--- config.mk ---
export PLATFORM = ihp-sg13g2
export DESIGN_NAME = winograd_tile_scheduler
export DESIGN_NICKNAME = d
export VERILOG_FILES = /design/src/rtl/winograd_tile_scheduler.sv
export SDC_FILE = /design/constraint.sdc
export NUM_CORES = 1
export LEC_CHECK = 0
export BUFFER_PORTS_ARGS = -buffer_cell sg13g2_buf_2
export CAP_MARGIN = 25
export CELL_PAD_IN_SITES_DETAIL_PLACEMENT = 0
export CELL_PAD_IN_SITES_GLOBAL_PLACEMENT = 1
export CORE_MARGIN = 20
export CORE_UTILIZATION = 44
export DETAILED_ROUTE_END_ITERATION = 6
export PLACE_DENSITY = 0.8
export SLEW_MARGIN = 5
export SYNTH_ARGS = -nofsm -noshare
export SYNTH_HDL_FRONTEND = slang
export SYNTH_SLANG_ARGS = --single-unit
--- constraint.sdc ---
create_clock -name i_clk -period 2.2 [get_ports i_clk]
set_input_delay 0.11 -clock i_clk [delete_from_list [all_inputs] [get_ports i_clk]]
set_output_delay 0.11 -clock i_clk [all_outputs]
set_load 0.005 [all_outputs]
--- src/rtl/winograd_tile_scheduler.sv ---
// Winograd tile scheduler: walks a TR x TC tile grid, handshaking each tile with the engine.
// Define TILE_SCHED_TIMEOUT_EN to add the PROCESS-state watchdog.
module winograd_tile_scheduler #(
  parameter int W       = 10,
  parameter int H       = 10,
  parameter int n       = 4,
  parameter int TIMEOUT = 64
) (
  input  logic        i_clk,
  input  logic        i_rst_n,
  input  logic        i_start,
  input  logic        i_abort,
  input  logic        i_tile_ready,
  input  logic        i_proc_done,
  output logic        o_proc_start,
  output logic        o_proc_finish,
  output logic [15:0] o_tile_row,
  output logic [15:0] o_tile_col,
  output logic        o_busy,
  output logic        o_frame_done,
  output logic        o_timeout
);

  localparam int TC = (W - 2) / (n - 2);
  localparam int TR = (H - 2) / (n - 2);
  localparam logic [15:0] LAST_C = 16'(TC - 1);
  localparam logic [15:0] LAST_R = 16'(TR - 1);

  typedef enum logic [2:0] {
    IDLE,
    WAIT_TILE,
    ISSUE,
    PROCESS,
    ADVANCE,
    DONE
  } state_t;

  state_t      state;
  state_t      state_nx;
  logic [15:0] row_nx;
  logic [15:0] col_nx;
  logic        tmo_hit;

`ifdef TILE_SCHED_TIMEOUT_EN
  localparam int CW = $clog2(TIMEOUT + 1);
  logic [CW-1:0] wd_cnt;

  // Fires on the TIMEOUT-th PROCESS cycle without a done pulse.
  assign tmo_hit = (state == PROCESS) && !i_proc_done &&
                   (wd_cnt == CW'(TIMEOUT - 1));

  always_ff @(posedge i_clk or negedge i_rst_n) begin
    if (!i_rst_n) begin
      wd_cnt <= '0;
    end else if (state == PROCESS && state_nx == PROCESS) begin
      wd_cnt <= wd_cnt + 1'b1;
    end else begin
      wd_cnt <= '0;
    end
  end

  always_ff @(posedge i_clk or negedge i_rst_n) begin
    if (!i_rst_n) begin
      o_timeout <= 1'b0;
    end else if (!i_abort && tmo_hit) begin
      o_timeout <= 1'b1;
    end else if (!i_abort && state == IDLE && i_start) begin
      o_timeout <= 1'b0;
    end
  end
`else
  logic unused_timeout;
  assign unused_timeout = (TIMEOUT != 0);
  assign tmo_hit        = 1'b0;
  assign o_timeout      = 1'b0;
`endif

  always_comb begin
    state_nx = state;
    row_nx   = o_tile_row;
    col_nx   = o_tile_col;
    if (i_abort) begin
      state_nx = IDLE;
      row_nx   = '0;
      col_nx   = '0;
    end else begin
      case (state)
        IDLE: begin
          if (i_start) begin
            state_nx = WAIT_TILE;
            row_nx   = '0;
            col_nx   = '0;
          end
        end
        WAIT_TILE: begin
          if (i_tile_ready) state_nx = ISSUE;
        end
        ISSUE: state_nx = PROCESS;
        PROCESS: begin
          if (i_proc_done || tmo_hit) state_nx = ADVANCE;
        end
        ADVANCE: begin
          if (o_tile_row == LAST_R && o_tile_col == LAST_C) begin
            state_nx = DONE;
            row_nx   = '0;
            col_nx   = '0;
          end else if (o_tile_col == LAST_C) begin
            state_nx = WAIT_TILE;
            row_nx   = o_tile_row + 16'd1;
            col_nx   = '0;
          end else begin
            state_nx = WAIT_TILE;
            col_nx   = o_tile_col + 16'd1;
          end
        end
        DONE:    state_nx = IDLE;
        default: state_nx = IDLE;
      endcase
    end
  end

  // Pulses decode the next state so they line up with the state they mark.
  always_ff @(posedge i_clk or negedge i_rst_n) begin
    if (!i_rst_n) begin
      state         <= IDLE;
      o_tile_row    <= '0;
      o_tile_col    <= '0;
      o_busy        <= 1'b0;
      o_proc_start  <= 1'b0;
      o_proc_finish <= 1'b0;
      o_frame_done  <= 1'b0;
    end else begin
      state         <= state_nx;
      o_tile_row    <= row_nx;
      o_tile_col    <= col_nx;
      o_busy        <= (state_nx != IDLE);
      o_proc_start  <= (state_nx == ISSUE);
      o_proc_finish <= (state_nx == ADVANCE);
      o_frame_done  <= (state_nx == DONE);
    end
  end

endmodule

==> flow_summary.yaml, run 1 <==
clock_network:
  ctsResizeCount: 0
  path_clk_slew_ns: 0.04
  cts_max_path_buffers: 2
  cts_tree: "built"
  clock_latency_ns: 0.23
  cts_buffers: 9
  clock-sinks: 39
  ctsHoldBuffers: 0
  postCtsSetupBuffers: 0
  h-tree-depth: 3
  root_buffer: "buf_4"
grt:
  gr-usage-metal4: 0
  grt_pass1_wl_mm: 11.79
  grt_usage: 0.05967
  use_metal2: 0.1481
  antenna_found_initial: 0
  top_usage_layer: "Metal2"
  overflow: 0
  grt_pass1_vias: 1877
  grt_util_metal3: 0.09685
  grt_max_degree: 9
detailed_routing:
  drtPass1Iterations: 4
  num_vias: 1797
  viasPerCell: 6.283
  ant_nets: 0
  totalWireLength_mm: 7.345
  wire_per_inst_um: 25.68
  drc: 0
  wl_metal2_mm: 3.959
  drtIter0Drc: 120
  dr_wl_metal3_mm: 3.314
  wl_metal4_um: 71
sta:
  finalCritPeriodShare: 0.7128
  fin_crit_ns: 1.568
  drv_fanout: 0
  hold_viol_final: 0
  maxSlewHeadroom: 0.8590
  rsz0062_at_grt: "no"
  setup_tns_ns: 0
  worstMarginPinSlew_ns: 0.3535
  slew_viol_final: 0
  skew_ns: 0.005303
  setup_violations: 0
  fmax_ghz: 0.6377
yosys:
  synth_area_leaders: "dfrbpq_1 50%, o21ai_1 4.5%, nand4_1 3.4%, a21oi_1 3.3%, nand3_1 3.1%"
  synth_area_um2: 3801
  yosysUniqueCellTypes: 32
  synthMuxAreaShare: 0
  netlist_instances: 229
  synth_comb_area_leader: "simple AND/OR/NAND/NOR gates"
  synth_nets: 235
  post-synth-top-area-cell: "dfrbpq_1"
  synthTopCellsByCount: "39 x dfrbpq_1, 19 x o21ai_1, 16 x nor2_1, 15 x nand2_1, 14 x a21oi_1"
  synthSimpleGateAreaFrac: 0.2926
  yosysWarnings: 1
  synth_seq_cells: 39
  synth_compound_area_frac: 0.1164
  avgSynthCellArea_um2: 16.60
  ys_seq_area_frac: 0.5027
  yosysMostFrequentCell: "dfrbpq_1"
  synth_xor_area_frac: 0.04583
  synth-main-ff-cell: "dfrbpq_1"
  synth_top_cell_area_share: 0.5027
setup_path:
  rrSetupSlack_ns: 0.63
  crit_arrival_ns: 1.68
  worst-path-max-fanout: 8
  max_stage_delay_ns: 0.32
  crit_required_ns: 2.32
  crit_slowest_cell: "nor4_2"
  path_class: "register to register"
  startpoint_type: "register"
  end_kind: "register"
  path_cells: "or4_1 -> nor4_2 -> nand3_1 -> buf_1 -> a22oi_1 -> o21ai_1"
placed_design:
  gp_congestion: 0.4943
  post_dp_cell_area_um2: 4200
  port_buffers: 41
  hpwl_mm: 5.628
floorplan:
  core_area_um2: 8054
  fp-row-count: 23
  tapCellCount: 0
  die_width_um: 132.9
  io_pins: 43
  start_util: 0.4720
  dieHeight_um: 132.9
  die_area_um2: 17670
final_layout:
  nets: 293
  syn2layout_area_growth_pct: 14.08
  stdcell_area_um2: 4336
  n_antenna_cell: 0
  nFillCells: 467
  final_layout_size_suffix_gt1_frac: 0.1958
power_and_ir_drop:
  ir_worst_vdd_mv: 4.086
  power.total_mw: 1.368
  power_leakage_nw: 247.3
  p_per_area_nw_per_um2: 315.4
flow_run:
  cap_violations: 0
hold_path:
  min_path_type: "primary input to register"
outcome:
  status: "finished, final reports clean"
logic make-up (layout without fill, tap and decap cells):
| family | count (synthesis) | in the layout |
|---|---|---|
| AND/OR/NAND/NOR | 110 | 110 |
| buffers and inverters | 22 | 79 |
| AO/OA/AOI/OAI | 45 | 45 |
| XOR/XNOR | 12 | 12 |
| flip-flops | 39 | 39 |
| other | 1 | 1 |
cell type report:
cell class	instances	area, µm²	share of cell area
flip-flops and latches	39	1911	0.4406
multi-input cells	167	1729	0.3987
repair buffers	57	488.1	0.1126
clock buffers	9	130.6	0.03013
inverters	12	65.32	0.01506
tie cells	1	7.258	0.001674
clock inverters	1	5.443	0.001255
power by group:
part           switching [mW]  internal [mW]
combinational          0.0481         0.0270
clock                   0.163          0.151
sequential            0.00672          0.972
total                   0.217           1.15
worst paths after layout:
path,startpoint,to,cells past startpoint
max in group asynchronous,i_rst_n,o_tile_col[11],3
worst max-delay path,o_tile_col[11],o_tile_row[14],6
worst min-delay path,i_abort,state[0],2
worst min register to register,o_tile_col[15],o_tile_col[15],2
min in group asynchronous,i_rst_n,o_tile_row[7],1
worst max register to register,o_tile_col[11],o_tile_row[14],6
metal layers:
metal | vias to the layer above | part of all wire
Metal5 | - | 0
Metal4 | 0 | 0.0097
Metal3 | 16 | 0.45
Metal2 | 811 | 0.54
Metal1 | 970 | -
cells in the final DEF (no fill, tap or decap):
| cell | synthesis | final |
|---|---|---|
| a21o_1 | 3 | 3 |
| a21oi_1 | 14 | 14 |
| a21oi_2 | 1 | 1 |
| a221oi_1 | 1 | 1 |
| a22oi_1 | 7 | 7 |
| and2_1 | 4 | 4 |
| and3_1 | 5 | 5 |
| and4_1 | 4 | 4 |
| buf_1 | 7 | 16 |
| buf_2 | 1 | 41 |
| buf_4 | 2 | 9 |
| dfrbpq_1 | 39 | 39 |
| inv_1 | 12 | 13 |
| nand2_1 | 15 | 15 |
| nand2_2 | 1 | 1 |
| nand2b_1 | 1 | 1 |
| nand3_1 | 13 | 13 |
| nand3b_1 | 3 | 3 |
| nand4_1 | 12 | 12 |
| nor2_1 | 16 | 16 |
| nor2_2 | 1 | 1 |
| nor2b_1 | 5 | 5 |
| nor3_1 | 6 | 6 |
| nor4_1 | 5 | 5 |
| nor4_2 | 3 | 3 |
| o21ai_1 | 19 | 19 |
| or2_1 | 5 | 5 |
| or3_1 | 7 | 7 |
| or4_1 | 4 | 4 |
| tielo | 1 | 1 |
| xnor2_1 | 7 | 7 |
| xor2_1 | 5 | 5 |
registers in the layout, indices dropped and copies added, names as in the netlist:
signal,flops
o_tile_col,16
o_proc_finish,1
o_frame_done,1
o_tile_row,16
state,3
o_busy,1
o_proc_start,1
worst max-delay path, delay by kind of cell, from the launching register on:
kind,cells,cell delay [ns]
AO/OA/AOI/OAI,2,0.19
AND/OR/NAND/NOR,3,0.86
flip-flops,1,0.23
buffers and inverters,1,0.19
through the flow:
step / utilization / hold slack (ns) / instances / worst slack [ns]
after floorplan: - / 0.2070 / 229 / 0.9358
after global placement: 0.5215 / 0.2648 / 276 / 0.7302
after detailed placement: 0.5215 / 0.2658 / 276 / 0.6630
after CTS: 0.5384 / 0.02299 / 286 / 0.6556
after global routing: 0.5384 / 0.01306 / 286 / 0.5014
final: 0.5384 / 0.03229 / 286 / 0.6318
No activity file was read; power rests on OpenSTA's default activity.
==> run 2, diff against run 1 <==
==> constraint.sdc (replaced) <==
create_clock -name i_clk -period 1.5 [get_ports i_clk]
set_input_delay 0.075 -clock i_clk [delete_from_list [all_inputs] [get_ports i_clk]]
set_output_delay 0.075 -clock i_clk [all_outputs]
set_load 0.005 [all_outputs]
==> flow_summary.yaml, run 2 (synthesis results as in run 1) <==
final_layout:
  nets: 301
  n_antenna_cell: 0
  final_layout_size_suffix_gt1_frac: 0.1939
  nFillCells: 471
  stdcell_count: 294
  reg_top3: "o_tile_col x16, o_tile_row x16, state x3"
  layout_commonest_cell: "buf_2"
  mostFrequentLayoutCells: "42 x buf_2, 39 x dfrbpq_1, 23 x buf_1"
  syn2layout_area_growth_pct: 15.66
grt:
  grt_pass1_wl_mm: 11.78
  top_usage_layer: "Metal2"
  grt_usage: 0.06030
  grt_util_metal3: 0.09644
  antenna_found_initial: 0
  grt_max_degree: 9
  use_metal2: 0.1516
  gr-usage-metal4: 0
  grt_pass1_vias: 1828
  overflow: 0
power_and_ir_drop:
  power_leakage_nw: 243.9
  ir_worst_vdd_mv: 4.138
  power.total_mw: 1.992
  p_per_area_nw_per_um2: 453.0
floorplan:
  die_width_um: 132.9
  io_pins: 43
  dieHeight_um: 132.9
  die_area_um2: 17670
  tapCellCount: 0
  start_util: 0.4720
  fp-row-count: 23
  core_area_um2: 8054
sta:
  slew_viol_final: 0
  worstMarginPinSlew_ns: 0.2730
  finalCritPeriodShare: 0.9278
  rsz0062_at_grt: "no"
  fmax_ghz: 0.7185
  skew_ns: 0.004046
  setup_tns_ns: 0
  maxSlewHeadroom: 0.8911
  hold_slack_ns: 0.02209
  setup_violations: 0
  drv_fanout: 0
  fin_crit_ns: 1.392
  hold_viol_final: 0
hold_path:
  min_path_type: "primary input to register"
  whs_endpoint: "state[0]"
  hp-start: "i_abort"
  hold_depth: 2
clock_network:
  path_clk_slew_ns: 0.04
  clock-sinks: 39
  h-tree-depth: 3
  ctsResizeCount: 0
  clock_latency_ns: 0.22
  cts_tree: "built"
  ctsHoldBuffers: 0
  cts_buffers: 9
  cts_max_path_buffers: 2
  root_buffer: "buf_4"
  postCtsSetupBuffers: 0
setup_path:
  r2r_cells: 6
  r2r_start: "o_tile_col[12]"
  crit_slowest_cell: "or4_1"
  rrSetupSlack_ns: 0.11
  path_class: "register to register"
  r2r_end: "o_tile_row[8]"
  startpoint_type: "register"
  crit_required_ns: 1.60
  end_kind: "register"
  worst-path-max-fanout: 8
  path_cells: "or4_1 -> nor4_2 -> nand4_1 -> buf_1 -> or3_1 -> a21oi_1"
  max_stage_delay_ns: 0.23
  crit_arrival_ns: 1.49
placed_design:
  hpwl_mm: 5.712
  dp.cells: 284
  gp_congestion: 0.4922
  port_buffers: 41
detailed_routing:
  num_vias: 1830
  totalWireLength_mm: 7.375
  drc: 0
  viasPerCell: 6.224
  ant_nets: 0
  drtPass1Iterations: 4
  wire_per_inst_um: 25.09
  wl_metal4_um: 127
  drtIter0Drc: 86
  wl_metal2_mm: 3.850
  dr_wl_metal3_mm: 3.397
outcome:
  status: "finished, final reports clean"
flow_run:
  cap_violations: 0
## run 2: how the worst max path moves through the flow
stage,from,end,cells past startpoint
finish,o_tile_col[12],o_tile_row[8],6
detailed placement,o_tile_col[12],o_tile_row[7],6
floorplan,o_tile_col[11],o_tile_row[2],6
CTS,o_tile_col[12],o_tile_row[8],6
global route,o_tile_col[12],o_tile_row[7],6
global placement,o_tile_col[12],o_tile_row[7],6
## run 2: critical path, delay by kind of cell, from the launching register on
family	cells	cell delay (ns)
AOI/OAI and AO/OA	1	0.07
buffers and inverters	1	0.18
DFF	1	0.22
and+or+nand+nor	4	0.81
## run 2: layout make-up
| class | count | area (µm²) | share of cell area |
|---|---|---|---|
| clock buffer | 9 | 130.6 | 0.02972 |
| clock inverter | 1 | 5.443 | 0.001238 |
| inverter | 12 | 65.32 | 0.01486 |
| multi-input combinational | 167 | 1729 | 0.3933 |
| sequential | 39 | 1911 | 0.4346 |
| tie | 1 | 7.258 | 0.001651 |
| timing repair buffer | 65 | 547.9 | 0.1246 |
## run 2: stage by stage
stage | cell area (µm²) | util | setup slack [ns]
2_1_floorplan | 3801 | - | 0.2358
3_3_place_gp | 4260 | 0.5289 | 0.1609
3_5_place_dp | 4260 | 0.5289 | 0.09433
4_1_cts | 4396 | 0.5458 | 0.09257
5_1_grt | 4396 | 0.5458 | 0.02830
6_report | 4396 | 0.5458 | 0.1083
## run 2: metal layers
layer / up-vias / share of wire
Metal5: - / 0
Metal1: 989 / -
Metal3: 31 / 0.46
Metal2: 810 / 0.52
Metal4: 0 / 0.017
## run 2: report_power, final
group | total [mW] | switching [mW] | internal (mW)
Sequential | 1.43 | 0.00913 | 1.43
Clock | 0.447 | 0.226 | 0.222
Combinational | 0.109 | 0.0697 | 0.0396
Total | 1.99 | 0.304 | 1.69
==> run 3, diff against run 2 <==
--- a/config.mk
+++ b/config.mk
@@ -5,7 +5,7 @@
 export SDC_FILE = /design/constraint.sdc
 export NUM_CORES = 1
 export LEC_CHECK = 0
-export BUFFER_PORTS_ARGS = -buffer_cell sg13g2_buf_2
+export BUFFER_PORTS_ARGS = -buffer_cell sg13g2_buf_4
 export CAP_MARGIN = 25
 export CELL_PAD_IN_SITES_DETAIL_PLACEMENT = 0
 export CELL_PAD_IN_SITES_GLOBAL_PLACEMENT = 1
@@ -13,7 +13,7 @@
 export CORE_UTILIZATION = 44
 export DETAILED_ROUTE_END_ITERATION = 6
 export PLACE_DENSITY = 0.8
-export SLEW_MARGIN = 5
+export SLEW_MARGIN = 40
 export SYNTH_ARGS = -nofsm -noshare
 export SYNTH_HDL_FRONTEND = slang
 export SYNTH_SLANG_ARGS = --single-unit
==> flow_summary.yaml, run 3 (synthesis results as in run 1) <==
outcome:
  status: "finished, final reports clean"
final_layout:
  reg_top3: "o_tile_col x16, o_tile_row x16, state x3"
  n_antenna_cell: 0
  utilization: 0.5765
  nets: 303
  seq_area_um2: 1911
  nFillCells: 441
  mostFrequentLayoutCells: "50 x buf_4, 39 x dfrbpq_1, 24 x buf_1"
  final_layout_size_suffix_gt1_frac: 0.1926
  layout_commonest_cell: "buf_4"
  syn2layout_area_growth_pct: 22.15
  multi_input_area_um2: 1729
setup_path:
  path_class: "register to register"
  startpoint_type: "register"
  r2r_cells: 6
  end_kind: "register"
  crit_arrival_ns: 1.49
  crit_required_ns: 1.60
  worst-path-max-fanout: 8
clock_network:
  cts_max_path_buffers: 2
  path_clk_slew_ns: 0.04
  cts_buffers: 9
  h-tree-depth: 3
  clock-sinks: 39
  cts_tree: "built"
  root_buffer: "buf_4"
  clock_latency_ns: 0.23
sta:
  setup_tns_ns: 0
  maxSlewHeadroom: 0.8861
  fin_ws_ns: 0.1094
  skew_ns: 0.004999
  worstMarginPinSlew_ns: 0.2856
  fmax_ghz: 0.7191
  slew_viol_final: 0
  setup_violations: 0
  drv_fanout: 0
  finalCritPeriodShare: 0.9271
  hold_viol_final: 0
  fin_crit_ns: 1.391
  rsz0062_at_grt: "no"
flow_run:
  cap_violations: 0
power_and_ir_drop:
  ir_worst_vdd_mv: 4.069
  p_per_area_nw_per_um2: 434.3
  seqPwrFrac: 0.712
  intPower_mw: 1.696
  power_leakage_nw: 239.4
  switchingPower_uw: 319.8
  comb_power_share: 0.061
  power_switching_share: 0.1586
  clkPwrFrac: 0.227
floorplan:
  tapCellCount: 0
  fp-row-count: 23
  die_area_um2: 17670
  io_pins: 43
  dieHeight_um: 132.9
  core_area_um2: 8054
  start_util: 0.4720
  die_width_um: 132.9
hold_path:
  min_path_type: "primary input to register"
  hold_depth: 3
grt:
  grt_usage: 0.06146
  grt_pass1_vias: 1888
  grt_pass1_wl_mm: 12.00
  grt_max_degree: 9
  overflow: 0
  antenna_found_initial: 0
detailed_routing:
  totalWireLength_mm: 7.609
  viasPerCell: 6.280
  ant_nets: 0
  num_vias: 1859
  drtIter0Drc: 98
  drtPass1Iterations: 4
  drc: 0
  wire_per_inst_um: 25.71
placed_design:
  dp_slack_ns: 0.08463
  hpwl_mm: 5.875
  port_buffers: 41
  gp_congestion: 0.4991
==> run 3: changes by cell type in the layout (fill, tap and decap cells not counted), sizes merged <==
cell | before | now
buf | 74 | 75
dlygate4sd3 | 0 | 1
==> run 3: worst paths after layout <==
check | startpoint | end | slack (ns)
max reg2reg | o_tile_col[12] | o_tile_row[8] | 0.11
max in group asynchronous | i_rst_n | state[0] | 1.11
min | i_proc_done | o_proc_finish | 0.05
max | o_tile_col[12] | o_tile_row[8] | 0.11
min reg2reg | o_tile_col[14] | o_tile_col[14] | 0.33
min in group asynchronous | i_rst_n | o_tile_row[13] | 0.08
==> run 3: layout make-up <==
type,instances,share of cell area
clock buffer,9,0.02814
tie,1,0.001563
inverter,12,0.01407
sequential,39,0.4115
multi-input combinational,167,0.3724
clock inverter,1,0.001172
timing repair buffer,67,0.1712
==> run 3: worst max-delay path: stages (launching register included) <==
cell      delay, ns
dfrbpq_1       0.18
or4_1          0.21
nor4_2         0.22
nand4_1        0.23
buf_1          0.19
or3_1          0.16
a21oi_1        0.07
==> run 3: layer usage <==
metal | wire length, µm | track usage | vias up
Metal3 | 3616 | 0.1027 | 23
Metal2 | 3923 | 0.1487 | 849
Metal1 | - | - | 987
Metal4 | 69 | 0 | 0
Metal5 | 0 | 0 | -
==> run 3: power groups by stage <==
stage | Sequential, mW | Clock [mW] | Combinational [mW]
2_1_floorplan | 1.45 | 0 | 0.0636
3_3_place_gp | 1.45 | 0 | 0.121
3_5_place_dp | 1.45 | 0 | 0.122
4_1_cts | 1.44 | 0.470 | 0.123
5_1_grt | 1.44 | 0.503 | 0.138
6_report | 1.44 | 0.458 | 0.123
==> run 3: repair_timing <==
action                                 4_1_cts  5_1_grt
hold buffers                                 0        1
setup buffers                                0        1
endpoints found under the hold margin        0        1
setup endpoints to repair                    0        4
resized for setup                            0        0
==> run 3: metrics by stage <==
stage	cell area, µm²	std cells	hold WS, ns	power (mW)
2_1_floorplan	3801	229	0.1720	1.515
3_3_place_gp	4483	284	0.2413	1.574
3_5_place_dp	4483	284	0.2419	1.576
4_1_cts	4619	294	0.002000	2.028
5_1_grt	4643	296	0.04573	2.077
6_report	4643	296	0.04962	2.017
